==> src/rtl/icepic_lib_pkg.sv <==
// icepic_lib_pkg: shared types and constants for the iCEPIC baseline core.
package icepic_lib_pkg;
    typedef enum logic [1:0] {PC_INC, PC_JUMP, PC_RETURN} pc_update_sel_t;
    typedef enum logic {ST_FETCH, ST_EXEC} seq_state_t;
    typedef logic [11:0] inst_t;
    localparam inst_t INST_NOP = 12'h000;
endpackage

==> src/rtl/icepic_stack.sv <==
// icepic_stack: hardware return stack as a push/pop shift register.
// Overflow drops the oldest entry; underflow repeats the bottom entry.
module icepic_stack #(
    parameter int ADDR_WIDTH  = 9,
    parameter int STACK_DEPTH = 2
) (
    input  logic                  clk,
    input  logic                  rst_n,
    input  logic                  push,
    input  logic                  pop,
    input  logic [ADDR_WIDTH-1:0] din,
    output logic [ADDR_WIDTH-1:0] top
);
    logic [ADDR_WIDTH-1:0] mem [STACK_DEPTH];

    always_ff @(posedge clk or negedge rst_n) begin
        if (!rst_n) begin
            for (int i = 0; i < STACK_DEPTH; i++) mem[i] <= '0;
        end else if (push) begin
            for (int i = STACK_DEPTH - 1; i > 0; i--) mem[i] <= mem[i-1];
            mem[0] <= din;
        end else if (pop) begin
            for (int i = 0; i < STACK_DEPTH - 1; i++) mem[i] <= mem[i+1];
        end
    end

    assign top = mem[0];
endmodule

==> src/rtl/icepic_seq.sv <==
// icepic_seq: fetch/execute sequencer owning the PC and return stack.
// Every redirect costs one bubble cycle in ST_FETCH.
module icepic_seq
    import icepic_lib_pkg::*;
#(
    parameter int                    ADDR_WIDTH   = 9,
    parameter logic [ADDR_WIDTH-1:0] RESET_VECTOR = {ADDR_WIDTH{1'b1}},
    parameter int                    STACK_DEPTH  = 2
) (
    input  logic                  clk,
    input  logic                  rst_n,
    input  logic                  hold_in,
    output logic [ADDR_WIDTH-1:0] prog_addr_out,
    input  logic [11:0]           prog_data_in,
    output inst_t                 inst_out,
    output logic                  inst_valid_out,
    input  logic [1:0]            page_in,
    input  pc_update_sel_t        pc_update_sel_in,
    input  logic [10:0]           jump_addr_in,
    input  logic                  stack_push_in,
    input  logic                  stack_pop_in,
    input  logic                  skip_in,
    input  logic                  pcl_write_in,
    input  logic [7:0]            pcl_data_in,
    input  logic                  f_write_en_in,
    input  logic                  w_write_en_in,
    output logic                  f_write_en_out,
    output logic                  w_write_en_out
);
    seq_state_t            state;
    logic [ADDR_WIDTH-1:0] pc, pc_next, stack_top;
    logic [10:0]           pcl_full;
    logic                  exec, do_ret, do_jump, do_pcl, do_skip, redirect, push, pop;
    logic                  unused;

    assign exec     = state == ST_EXEC;
    assign do_ret   = exec && pc_update_sel_in == PC_RETURN;
    assign do_jump  = exec && pc_update_sel_in == PC_JUMP;
    assign do_pcl   = exec && pcl_write_in;
    assign do_skip  = exec && skip_in;
    assign redirect = do_ret || do_jump || do_pcl || do_skip;
    assign pcl_full = {page_in, 1'b0, pcl_data_in};
    assign push     = !hold_in && do_jump && stack_push_in;
    assign pop      = !hold_in && do_ret;
    // stack_pop_in is redundant with PC_RETURN; upper address bits are truncated away
    assign unused   = ^{jump_addr_in, pcl_full, stack_pop_in};

    always_comb begin
        pc_next = do_ret  ? stack_top :
                  do_jump ? jump_addr_in[ADDR_WIDTH-1:0] :
                  do_pcl  ? pcl_full[ADDR_WIDTH-1:0] :
                            pc + 1'b1;
    end

    always_ff @(posedge clk or negedge rst_n) begin
        if (!rst_n) begin
            pc    <= RESET_VECTOR;
            state <= ST_FETCH;
        end else if (!hold_in) begin
            pc    <= pc_next;
            state <= redirect ? ST_FETCH : ST_EXEC;
        end
    end

    icepic_stack #(.ADDR_WIDTH(ADDR_WIDTH), .STACK_DEPTH(STACK_DEPTH)) u_stack (
        .clk  (clk),
        .rst_n(rst_n),
        .push (push),
        .pop  (pop),
        .din  (pc),
        .top  (stack_top)
    );

    assign prog_addr_out  = pc;
    assign inst_valid_out = exec;
    assign inst_out       = exec ? prog_data_in : INST_NOP;
    assign f_write_en_out = f_write_en_in && exec && !hold_in;
    assign w_write_en_out = w_write_en_in && exec && !hold_in;
endmodule
==> config.mk <==
export PLATFORM = ihp-sg13g2
export DESIGN_NAME = icepic_seq
export DESIGN_NICKNAME = d
export VERILOG_FILES = /design/src/rtl/icepic_lib_pkg.sv /design/src/rtl/icepic_stack.sv /design/src/rtl/icepic_seq.sv
export SDC_FILE = /design/constraint.sdc
export NUM_CORES = 1
export LEC_CHECK = 0
export ABC_AREA = 1
export BUFFER_PORTS_ARGS = -buffer_cell sg13g2_buf_4
export CAP_MARGIN = 0
export CORE_MARGIN = 17
export CORE_UTILIZATION = 54
export DETAILED_ROUTE_END_ITERATION = 12
export PLACE_DENSITY = 0.87
export SYNTH_ARGS = -nofsm -noshare
export SYNTH_HDL_FRONTEND = slang
export SYNTH_SLANG_ARGS = --single-unit
==> constraint.sdc <==
create_clock -name clk -period 2.7 [get_ports clk]
set_clock_uncertainty 0.1 [all_clocks]
set_input_delay 0.675 -clock clk [delete_from_list [all_inputs] [get_ports clk]]
set_output_delay 0.675 -clock clk [all_outputs]
set_load 0.1 [all_outputs]
==> results.tsv, run 1 <==
metric	value	unit
outcome	completed	
dieWidth	108.1	µm
first_pass_iters	4	
maxSlewHeadroom	86.16	%
nFillCells	265	
worstPathMaxFanout	7	
grt_first_pass_wirelength	11240	µm
vias	1679	
synth_warnings	1	
synth_fp_nets	265	
grt_pass1_vias	1761	
ios	68	
port_buffers	62	
crit_arrival	1.95	ns
synthCells	221	
cts_resized	0	
hold_class	reg2reg	
htreeDepth	2	
synth_top_area_share	46.22	%
finalHoldViolations	0	
drive_above_1_share	24.07	%
yosysSeqAreaShare	46.22	%
end_kind	flop	
synthMuxAreaShare	2.445	%
postRouteAntennaNets	0	
fmax	506.2	MHz
required	2.67	ns
p_sw_share	36.09	%
cts.sinks	28	
core-area	5274	µm²
hpwlAfterDp	5872	µm
powerDensity	409.1	nW/µm²
nWellTaps	0	
holdWs	0.1970	ns
max-vdd-ir-drop	5386	µV
layout_min_cycle_time	1.975	ns
synth-xor-area-share	0	%
crit_buf_inv	4	
syn_area_per_cell	13.43	µm²
switchingPower	0.0005852	W
synth_cell_types	24	
drv_fanout	0	
fp.dieH	108.1	µm
synth_comb_area_leader	simple AND/OR/NAND/NOR gates	
num_rows	19	
slowest_stage	nand3_1	
cts-buffers-inserted	5	
clock_power_share	9.3	%
synthTopCellsByCount	nand2_1 (59), inv_1 (36), dfrbpq_1 (28)	
rsz0062_at_grt	no	
root_buffer	buf_4	
finalSetupViolCount	0	
p_int	0.001036	W
slowest_delay	0.36	ns
syn_area	2968	µm²
areaGrowthSynthToFinish	33.56	%
power_leakage	107.1	nW
cts_tree	built	
path_delay_family	simple AND/OR/NAND/NOR gates	
drt-initial-drc-count	131	
drt-vias-per-instance	5.692	
finalWeightedCongestion	0.4889	
critPathKind	in2reg	
tns	0	ns
yosysMostFrequentCell	nand2_1	
post-synth-top-area-cell	dfrbpq_1	
layout.nets	341	
clkTransAtPathRegs	0.05	ns
synth_simple_gate_area_share	26.65	%
period_share	73.16	%
drv_slew	0	
cp_cell_sequence	buf_4 -> inv_1 -> nor3_2 -> nand3_1 -> inv_2 -> nor2_2 -> buf_1 -> a22oi_1 -> o21ai_1	
yosys_register_bits	28	
grt.total_usage	8.386	%
dieArea	11690	µm²
grt_max_degree	9	
synth_compound_area_share	14.72	%
gr-total-overflow	0	
p_seq_share	51.4	%
pwr-share-comb	39.3	%
cts_buffer_depth	2	
num_antenna_cells	0	
worstSkewPairLatency	0.19	ns
tightest_slew	0.3471	ns
synthTopCellsByArea	dfrbpq_1 (46%), nand2_1 (14%), inv_1 (6.6%), nand3_1 (6.1%), o21ai_1 (5.5%)	
wl_per_cell	23.57	µm
synthFlopType	dfrbpq_1	
ctsHoldBuffers	0	
initial_core_util	56.28	%
antenna_found_initial	0	
drc	0	
start_kind	input port	
cts_setup_buffers	0	
max_cap_viol_count	0	
drt-total-wl	6953	µm
sequential cells by signal, indices dropped and copies added (netlist names):
name	count
u_stack.top	9
u_stack.mem	9
prog_addr_out	9
inst_valid_out	1
metrics by stage:
stage / worst slack, ns / cells / total power, W / area (µm²) / utilization, %
after global routing: 0.6143 / 295 / 0.001699 / 3964 / 75.16
after floorplan: 0.7662 / 221 / 0.001283 / 2968 / -
final: 0.7246 / 295 / 0.001622 / 3964 / 75.16
after detailed placement: 0.5588 / 290 / 0.001478 / 3892 / 73.79
after CTS: 0.7631 / 295 / 0.001629 / 3964 / 75.16
after global placement: 0.6219 / 290 / 0.001461 / 3892 / 73.79
cell usage in the layout (no fill, tap or decap):
cell and n:
a21o_1 1, a21oi_1 14, a221oi_1 1, a22oi_1 11
and2_1 1, and3_1 2, buf_1 15, buf_4 67
dfrbpq_1 28, inv_1 36, inv_2 2, mux2_1 4
nand2_1 59, nand2b_1 2, nand3_1 20, nand4_1 2
nor2_1 6, nor2_2 1, nor2b_1 1, nor3_1 3
nor3_2 1, o21ai_1 18
cells by family (layout without fill, tap and decap cells):
family / after synthesis / in the layout
buf+inv: 46 / 120
simple gates: 98 / 98
flops: 28 / 28
compound gates: 45 / 45
mux: 4 / 4
layout make-up:
| type | count | area [µm²] | share of cell area (%) |
|---|---|---|---|
| clock buffers | 5 | 72.58 | 1.831 |
| inverters | 38 | 210.5 | 5.309 |
| multi-input cells | 147 | 1301 | 32.81 |
| flip-flops and latches | 28 | 1372 | 34.60 |
| repair buffers | 77 | 1009 | 25.45 |
worst register-to-register path, delay by kind of cell (launching register included):
| family | cells | stage delay (ns) |
|---|---|---|
| AND/OR/NAND/NOR | 3 | 0.66 |
| AO/OA/AOI/OAI | 2 | 0.16 |
| flip-flops | 1 | 0.24 |
| buffers and inverters | 3 | 0.38 |
final timing paths:
kind / endpoint / cells past startpoint / start / slack, ns
setup / recovery: u_stack.top[1]$_DFFE_PN0P_ / 9 / pc_update_sel_in[0] / 0.72
hold / removal: u_stack.mem[4]$_DFFE_PN0P_ / 2 / u_stack.mem[4]$_DFFE_PN0P_ / 0.20
setup reg to reg: u_stack.top[1]$_DFFE_PN0P_ / 8 / inst_valid_out$_DFFE_PN0N_ / 1.05
hold reg to reg: u_stack.mem[4]$_DFFE_PN0P_ / 2 / u_stack.mem[4]$_DFFE_PN0P_ / 0.20
max in group asynchronous: prog_addr_out[8]$_DFFE_PN1N_ / 3 / rst_n / 1.36
min in group asynchronous: prog_addr_out[0]$_DFFE_PN1N_ / 1 / rst_n / 0.60
metal layers:
layer   GRT usage [%]  wire [µm]
Metal2          22.40       3988
Metal3          12.40       2829
Metal4         0.1220        135
Metal5              0          0
power by group through the flow:
stage / registers [W] / logic, W / clock network, W
floorplan: 0.000831 / 0.000452 / 0
CTS: 0.000833 / 0.000641 / 0.000155
global placement: 0.000837 / 0.000624 / 0
global route: 0.000844 / 0.000689 / 0.000167
finish: 0.000833 / 0.000638 / 0.000151
detailed placement: 0.000841 / 0.000637 / 0
Note: power is estimated with default switching activity, not from simulation.
==> run 2: changes to the inputs <==
CORE_UTILIZATION = 51   (was 54)
PLACE_DENSITY = 0.83   (was 0.87)
clock period = 2.07 ns   (was 2.7 ns; I/O delays follow)
==> run 2 against run 1 <==
  * First-iteration DRC count up 15%
  * Clock-buffer cell count unchanged
  * Critical path depth down 4
  * Critical path type is now reg2out
  * Largest cell class unchanged
  * Largest power group unchanged
  * Highest routed layer unchanged
==> results.tsv, run 2 (synthesis results as in run 1) <==
metric	value	unit	change
end_kind	output pin		
power_leakage	115.1	nW	+7.4%
ctsHoldBuffers	0		unchanged
gr-total-overflow	0		unchanged
critPathKind	reg2out		
core-area	5447	µm²	+3.3%
clock_power_share	9.4	%	about the same
p_seq_share	51.1	%	-0.3 points
cts-buffers-inserted	5		unchanged
pwr-share-comb	39.4	%	about the same
drc	0		unchanged
drt-vias-per-instance	5.739		+0.84%
start_kind	flop		
drv_slew	0		unchanged
first_pass_iters	4		unchanged
switchingPower	0.0007730	W	+32%
num_rows	19		unchanged
ios	68		unchanged
hold_class	reg2reg		
nWellTaps	0		unchanged
cts_resized	0		unchanged
num_antenna_cells	0		unchanged
cp_cell_sequence	buf_1 -> buf_1 -> nand2_1 -> inv_1 -> buf_4		
fp.dieH	110.3	µm	+2.0%
antenna_found_initial	0		unchanged
tns	0	ns	unchanged
p_sw_share	36.35	%	+0.26 points
layout_min_cycle_time	1.685	ns	
fmax	593.5	MHz	
dieWidth	110.3	µm	+2.0%
crit_arrival	1.07	ns	-0.88 ns
critical_path.startpoint	inst_valid_out$_DFFE_PN0N_		
initial_core_util	54.50	%	-1.8 points
dieArea	12160	µm²	+4.0%
areaGrowthSynthToFinish	34.54	%	
reg2regPathDepth	7		-1
hpwlAfterDp	5826	µm	-0.78%
grt_max_degree	9		unchanged
port_buffers	62		unchanged
powerDensity	532.5	nW/µm²	+30%
placed_area	3921	µm²	+0.75%
worstSkewPairLatency	0.20	ns	about the same
maxSlewHeadroom	90.31	%	+4.2 points
cp_common_cell	buf_1		
drv_fanout	0		unchanged
drive_above_1_share	23.75	%	-0.32 points
fin_util	73.32	%	-1.8 points
worstPathMaxFanout	8		+1
clkTransAtPathRegs	0.05	ns	about the same
p_int	0.001353	W	+31%
r2r-end	u_stack.top[4]$_DFFE_PN0P_		
cts_tree	built		
rrSetupSlack	0.66	ns	-0.39 ns
finalSetupViolCount	0		unchanged
vias	1716		+2.2%
final_common_cell	buf_4		
finalHoldViolations	0		unchanged
cts_buffer_depth	2		unchanged
postRouteAntennaNets	0		unchanged
drt-initial-drc-count	151		+15%
required	1.45	ns	-1.22 ns
tightest_slew	0.2430	ns	-0.1041 ns
grt.total_usage	8.012	%	-0.37 points
drt-total-wl	6898	µm	-0.79%
root_buffer	buf_4		
slowest_delay	0.24	ns	-0.12 ns
grt_pass1_vias	1686		-4.3%
critPathCapture	inst_out[3]		
layout_common_cells	buf_4 (67), nand2_1 (59), inv_1 (36), dfrbpq_1 (28), nand3_1 (20)		
seqCellArea	1372	µm²	unchanged
wl_per_cell	23.07	µm	-2.1%
max_cap_viol_count	0		unchanged
nFillCells	280		+5.7%
multi_input_area	1301	µm²	unchanged
max-vdd-ir-drop	8098	µV	+50%
period_share	81.40	%	
reg2reg_from	inst_valid_out$_DFFE_PN0N_		
grt_first_pass_wirelength	10930	µm	-2.8%
cts.sinks	28		unchanged
layout.nets	345		+1.2%
htreeDepth	2		unchanged
rsz0062_at_grt	no		
cts_setup_buffers	0		unchanged
slowest_stage	dfrbpq_1		
stdcell_area	3993	µm²	+0.73%
finalWeightedCongestion	0.4999		+2.2%
outcome	completed		
run 2: cell types whose count changed in the layout (fill, tap and decap cells not counted), sizes merged:
| cell | previous run | this run |
|---|---|---|
| buf | 82 | 86 |
run 2: routing by layer:
metal | GRT usage [%] | wire [µm]
Metal5 | 0 | 0
Metal4 | 0 | 231
Metal3 | 11.34 | 2847
Metal2 | 22.12 | 3819
run 2: worst min path at each step:
stage	startpoint	endpoint	depth (start not counted)
detailed placement	u_stack.mem[1]$_DFFE_PN0P_	u_stack.mem[1]$_DFFE_PN0P_	2
floorplan	u_stack.mem[0]$_DFFE_PN0P_	u_stack.mem[0]$_DFFE_PN0P_	2
CTS	u_stack.mem[1]$_DFFE_PN0P_	u_stack.mem[1]$_DFFE_PN0P_	2
global route	u_stack.mem[0]$_DFFE_PN0P_	u_stack.mem[0]$_DFFE_PN0P_	2
global placement	u_stack.mem[2]$_DFFE_PN0P_	u_stack.mem[2]$_DFFE_PN0P_	2
finish	u_stack.mem[1]$_DFFE_PN0P_	u_stack.mem[1]$_DFFE_PN0P_	2
run 2: final cells by class:
type	count	share of cell area, %
timing repair buffer	81	25.99
clock buffer	5	1.817
multi-input combinational	147	32.58
sequential	28	34.35
inverter	38	5.270
run 2: critical path, delay by kind of cell (launching register included):
| family | cells | cell delay [ns] |
|---|---|---|
| buffers and inverters | 4 | 0.55 |
| flip-flops | 1 | 0.24 |
| AND/OR/NAND/NOR | 1 | 0.08 |
run 2: through the flow:
stage | worst slack (ns) | std cells | total power (W) | hold WS [ns]
detailed placement | 0.3112 | 294 | 0.001935 | 0.1866
floorplan | 0.2937 | 221 | 0.001673 | 0.1682
global route | 0.2529 | 299 | 0.002225 | 0.2179
finish | 0.3850 | 299 | 0.002126 | 0.1982
global placement | 0.3523 | 294 | 0.001911 | 0.1865
CTS | 0.3593 | 299 | 0.002132 | 0.2012
run 2: power by group through the flow:
stage	sequential (W)	clock, W	combinational, W
floorplan	0.00108	0	0.000589
finish	0.00109	0.000200	0.000839
global route	0.00111	0.000222	0.000897
CTS	0.00109	0.000203	0.000841
global placement	0.00109	0	0.000818
detailed placement	0.00110	0	0.000837
==> run 3: changes to the inputs <==
clock period = 1.6 ns   (was 2.07 ns; I/O delays follow)
==> run 3 against run 2 <==
  * Clock-buffer cell count increased by 3
  * Critical endpoint is now inst_out[0]
  * Combinational power increased by 29%
  * Via count is 3.6% lower
  * Non-clock buffer count increased by 4
  * First-iteration DRC count down 47%
  * Sequential power increased by 29%
  * Largest cell class unchanged
  * Setup slack worse by 0.27 ns
  * Cell count is 2.3% higher
  * Register-to-register slack worse by 0.36 ns
  * Worst hold slack better by 0.0051 ns
==> results.tsv, run 3 (synthesis results as in run 1) <==
metric	value	unit	change
clkTransAtPathRegs	0.05	ns	about the same
drt-total-wl	6877	µm	-0.30%
layout_min_cycle_time	1.484	ns	
gr-total-overflow	0		unchanged
period_share	92.73	%	
fp.dieH	110.3	µm	unchanged
reg2regPathDepth	10		+3
num_rows	19		unchanged
outcome	completed		
powerDensity	686.1	nW/µm²	+29%
critPathKind	reg2out		
max_cap_viol_count	0		unchanged
tns	0	ns	unchanged
grt_pass1_vias	1724		+2.3%
postRouteAntennaNets	0		unchanged
drv_slew	0		unchanged
vias	1654		-3.6%
rrSetupSlack	0.30	ns	-0.36 ns
finalWeightedCongestion	0.5008		+0.18%
worstSkewPairLatency	0.20	ns	about the same
cts-buffers-inserted	5		unchanged
start_kind	flop		
core-area	5447	µm²	unchanged
initial_core_util	54.50	%	unchanged
antenna_found_initial	0		unchanged
hold_class	reg2reg		
power_leakage	114.5	nW	-0.44%
cts.sinks	28		unchanged
min_path_cells	2		unchanged
instances_no_fill	306		+2.3%
place_inst	298		+1.4%
cts_setup_buffers	0		unchanged
hp-start	u_stack.mem[7]$_DFFE_PN0P_		
cts_tree	built		
rsz0062_at_grt	no		
cts_buffer_depth	2		unchanged
layout.nets	349		+1.2%
tightest_slew	0.2100	ns	-0.03301 ns
fmax	674.0	MHz	
layout_common_cells	buf_4 (67), nand2_1 (59), inv_1 (36), dfrbpq_1 (27), buf_1 (23)		
end_kind	output pin		
nWellTaps	0		unchanged
dieArea	12160	µm²	unchanged
first_pass_iters	4		unchanged
drt-vias-per-instance	5.405		-5.8%
htreeDepth	2		unchanged
total_power	0.002780	W	+31%
ctsHoldBuffers	0		unchanged
ios	68		unchanged
num_antenna_cells	0		unchanged
whs_endpoint	u_stack.mem[7]$_DFFE_PN0P_		
drc	0		unchanged
reg2reg_from	prog_addr_out[0]$_DFFE_PN1N_		
wl_per_cell	22.47	µm	-2.6%
r2r-end	prog_addr_out[7]$_DFFE_PN1N_		
areaGrowthSynthToFinish	36.49	%	
root_buffer	buf_4		
required	1.10	ns	-0.35 ns
nFillCells	261		-6.8%
final_common_cell	buf_4		
worstPathMaxFanout	8		unchanged
finalSetupViolCount	0		unchanged
drive_above_1_share	24.51	%	+0.76 points
drv_fanout	0		unchanged
port_buffers	62		unchanged
maxSlewHeadroom	91.63	%	+1.3 points
grt_max_degree	9		unchanged
cts_resized	0		unchanged
dieWidth	110.3	µm	unchanged
finalHoldViolations	0		unchanged
hpwlAfterDp	5772	µm	-0.93%
fin_util	74.38	%	+1.1 points
crit_arrival	0.98	ns	-0.09 ns
grt.total_usage	7.995	%	-0.017 points
max-vdd-ir-drop	4028	µV	-50%
grt_first_pass_wirelength	10800	µm	-1.2%
drt-initial-drc-count	80		-47%
[run 3: cell types whose count changed in the layout (fill, tap and decap cells not counted), sizes merged]
| cell | before | now |
|---|---|---|
| buf | 86 | 93 |
[run 3: how the worst max path moves through the flow]
stage | startpoint | to | slack [ns]
final | inst_valid_out$_DFFE_PN0N_ | inst_out[0] | 0.12
after global routing | inst_valid_out$_DFFE_PN0N_ | inst_out[0] | 0.06
after CTS | inst_valid_out$_DFFE_PN0N_ | inst_out[0] | 0.11
after detailed placement | pc_update_sel_in[0] | u_stack.top[7]$_DFFE_PN0P_ | 0.12
after global placement | pc_update_sel_in[0] | prog_addr_out[0]$_DFFE_PN1N_ | 0.16
after floorplan | inst_valid_out$_DFFE_PN0N_ | inst_out[10] | 0.12
[run 3: power by group]
part / switching (W) / internal, W
combinational: 0.000744 / 0.000339
clock: 0.000149 / 0.000137
sequential: 0.000108 / 0.00130
total: 0.00100 / 0.00178
[run 3: area by class of cell]
type                    count  area (µm²)  share of cell area, %
repair buffers             85        1072                  26.47
multi-input cells         147        1301                  32.11
flip-flops and latches     28        1374                  33.90
clock buffers               8       94.35                  2.329
inverters                  38       210.5                  5.195
[run 3: worst max-delay path, cell delays in order (launching register included)]
cell	delay (ns)
dfrbpq_2	0.24
buf_1	0.17
buf_1	0.12
nand2_1	0.05
inv_1	0.04
buf_4	0.16
[run 3: layer usage]
metal	track usage (%)	wire, µm	vias to the layer above
Metal2	21.41	3850	711
Metal5	0	0	-
Metal4	0	139	0
Metal3	11.81	2887	28
Metal1	-	-	915
[run 3: metrics by stage]
stage / area [µm²] / hold WS, ns / worst slack, ns
after floorplan: 2970 / 0.1682 / 0.1201
after global placement: 3957 / 0.1861 / 0.1622
after detailed placement: 3957 / 0.1878 / 0.1232
after CTS: 4052 / 0.2018 / 0.1104
after global routing: 4052 / 0.2226 / 0.05515
final: 4052 / 0.2033 / 0.1163
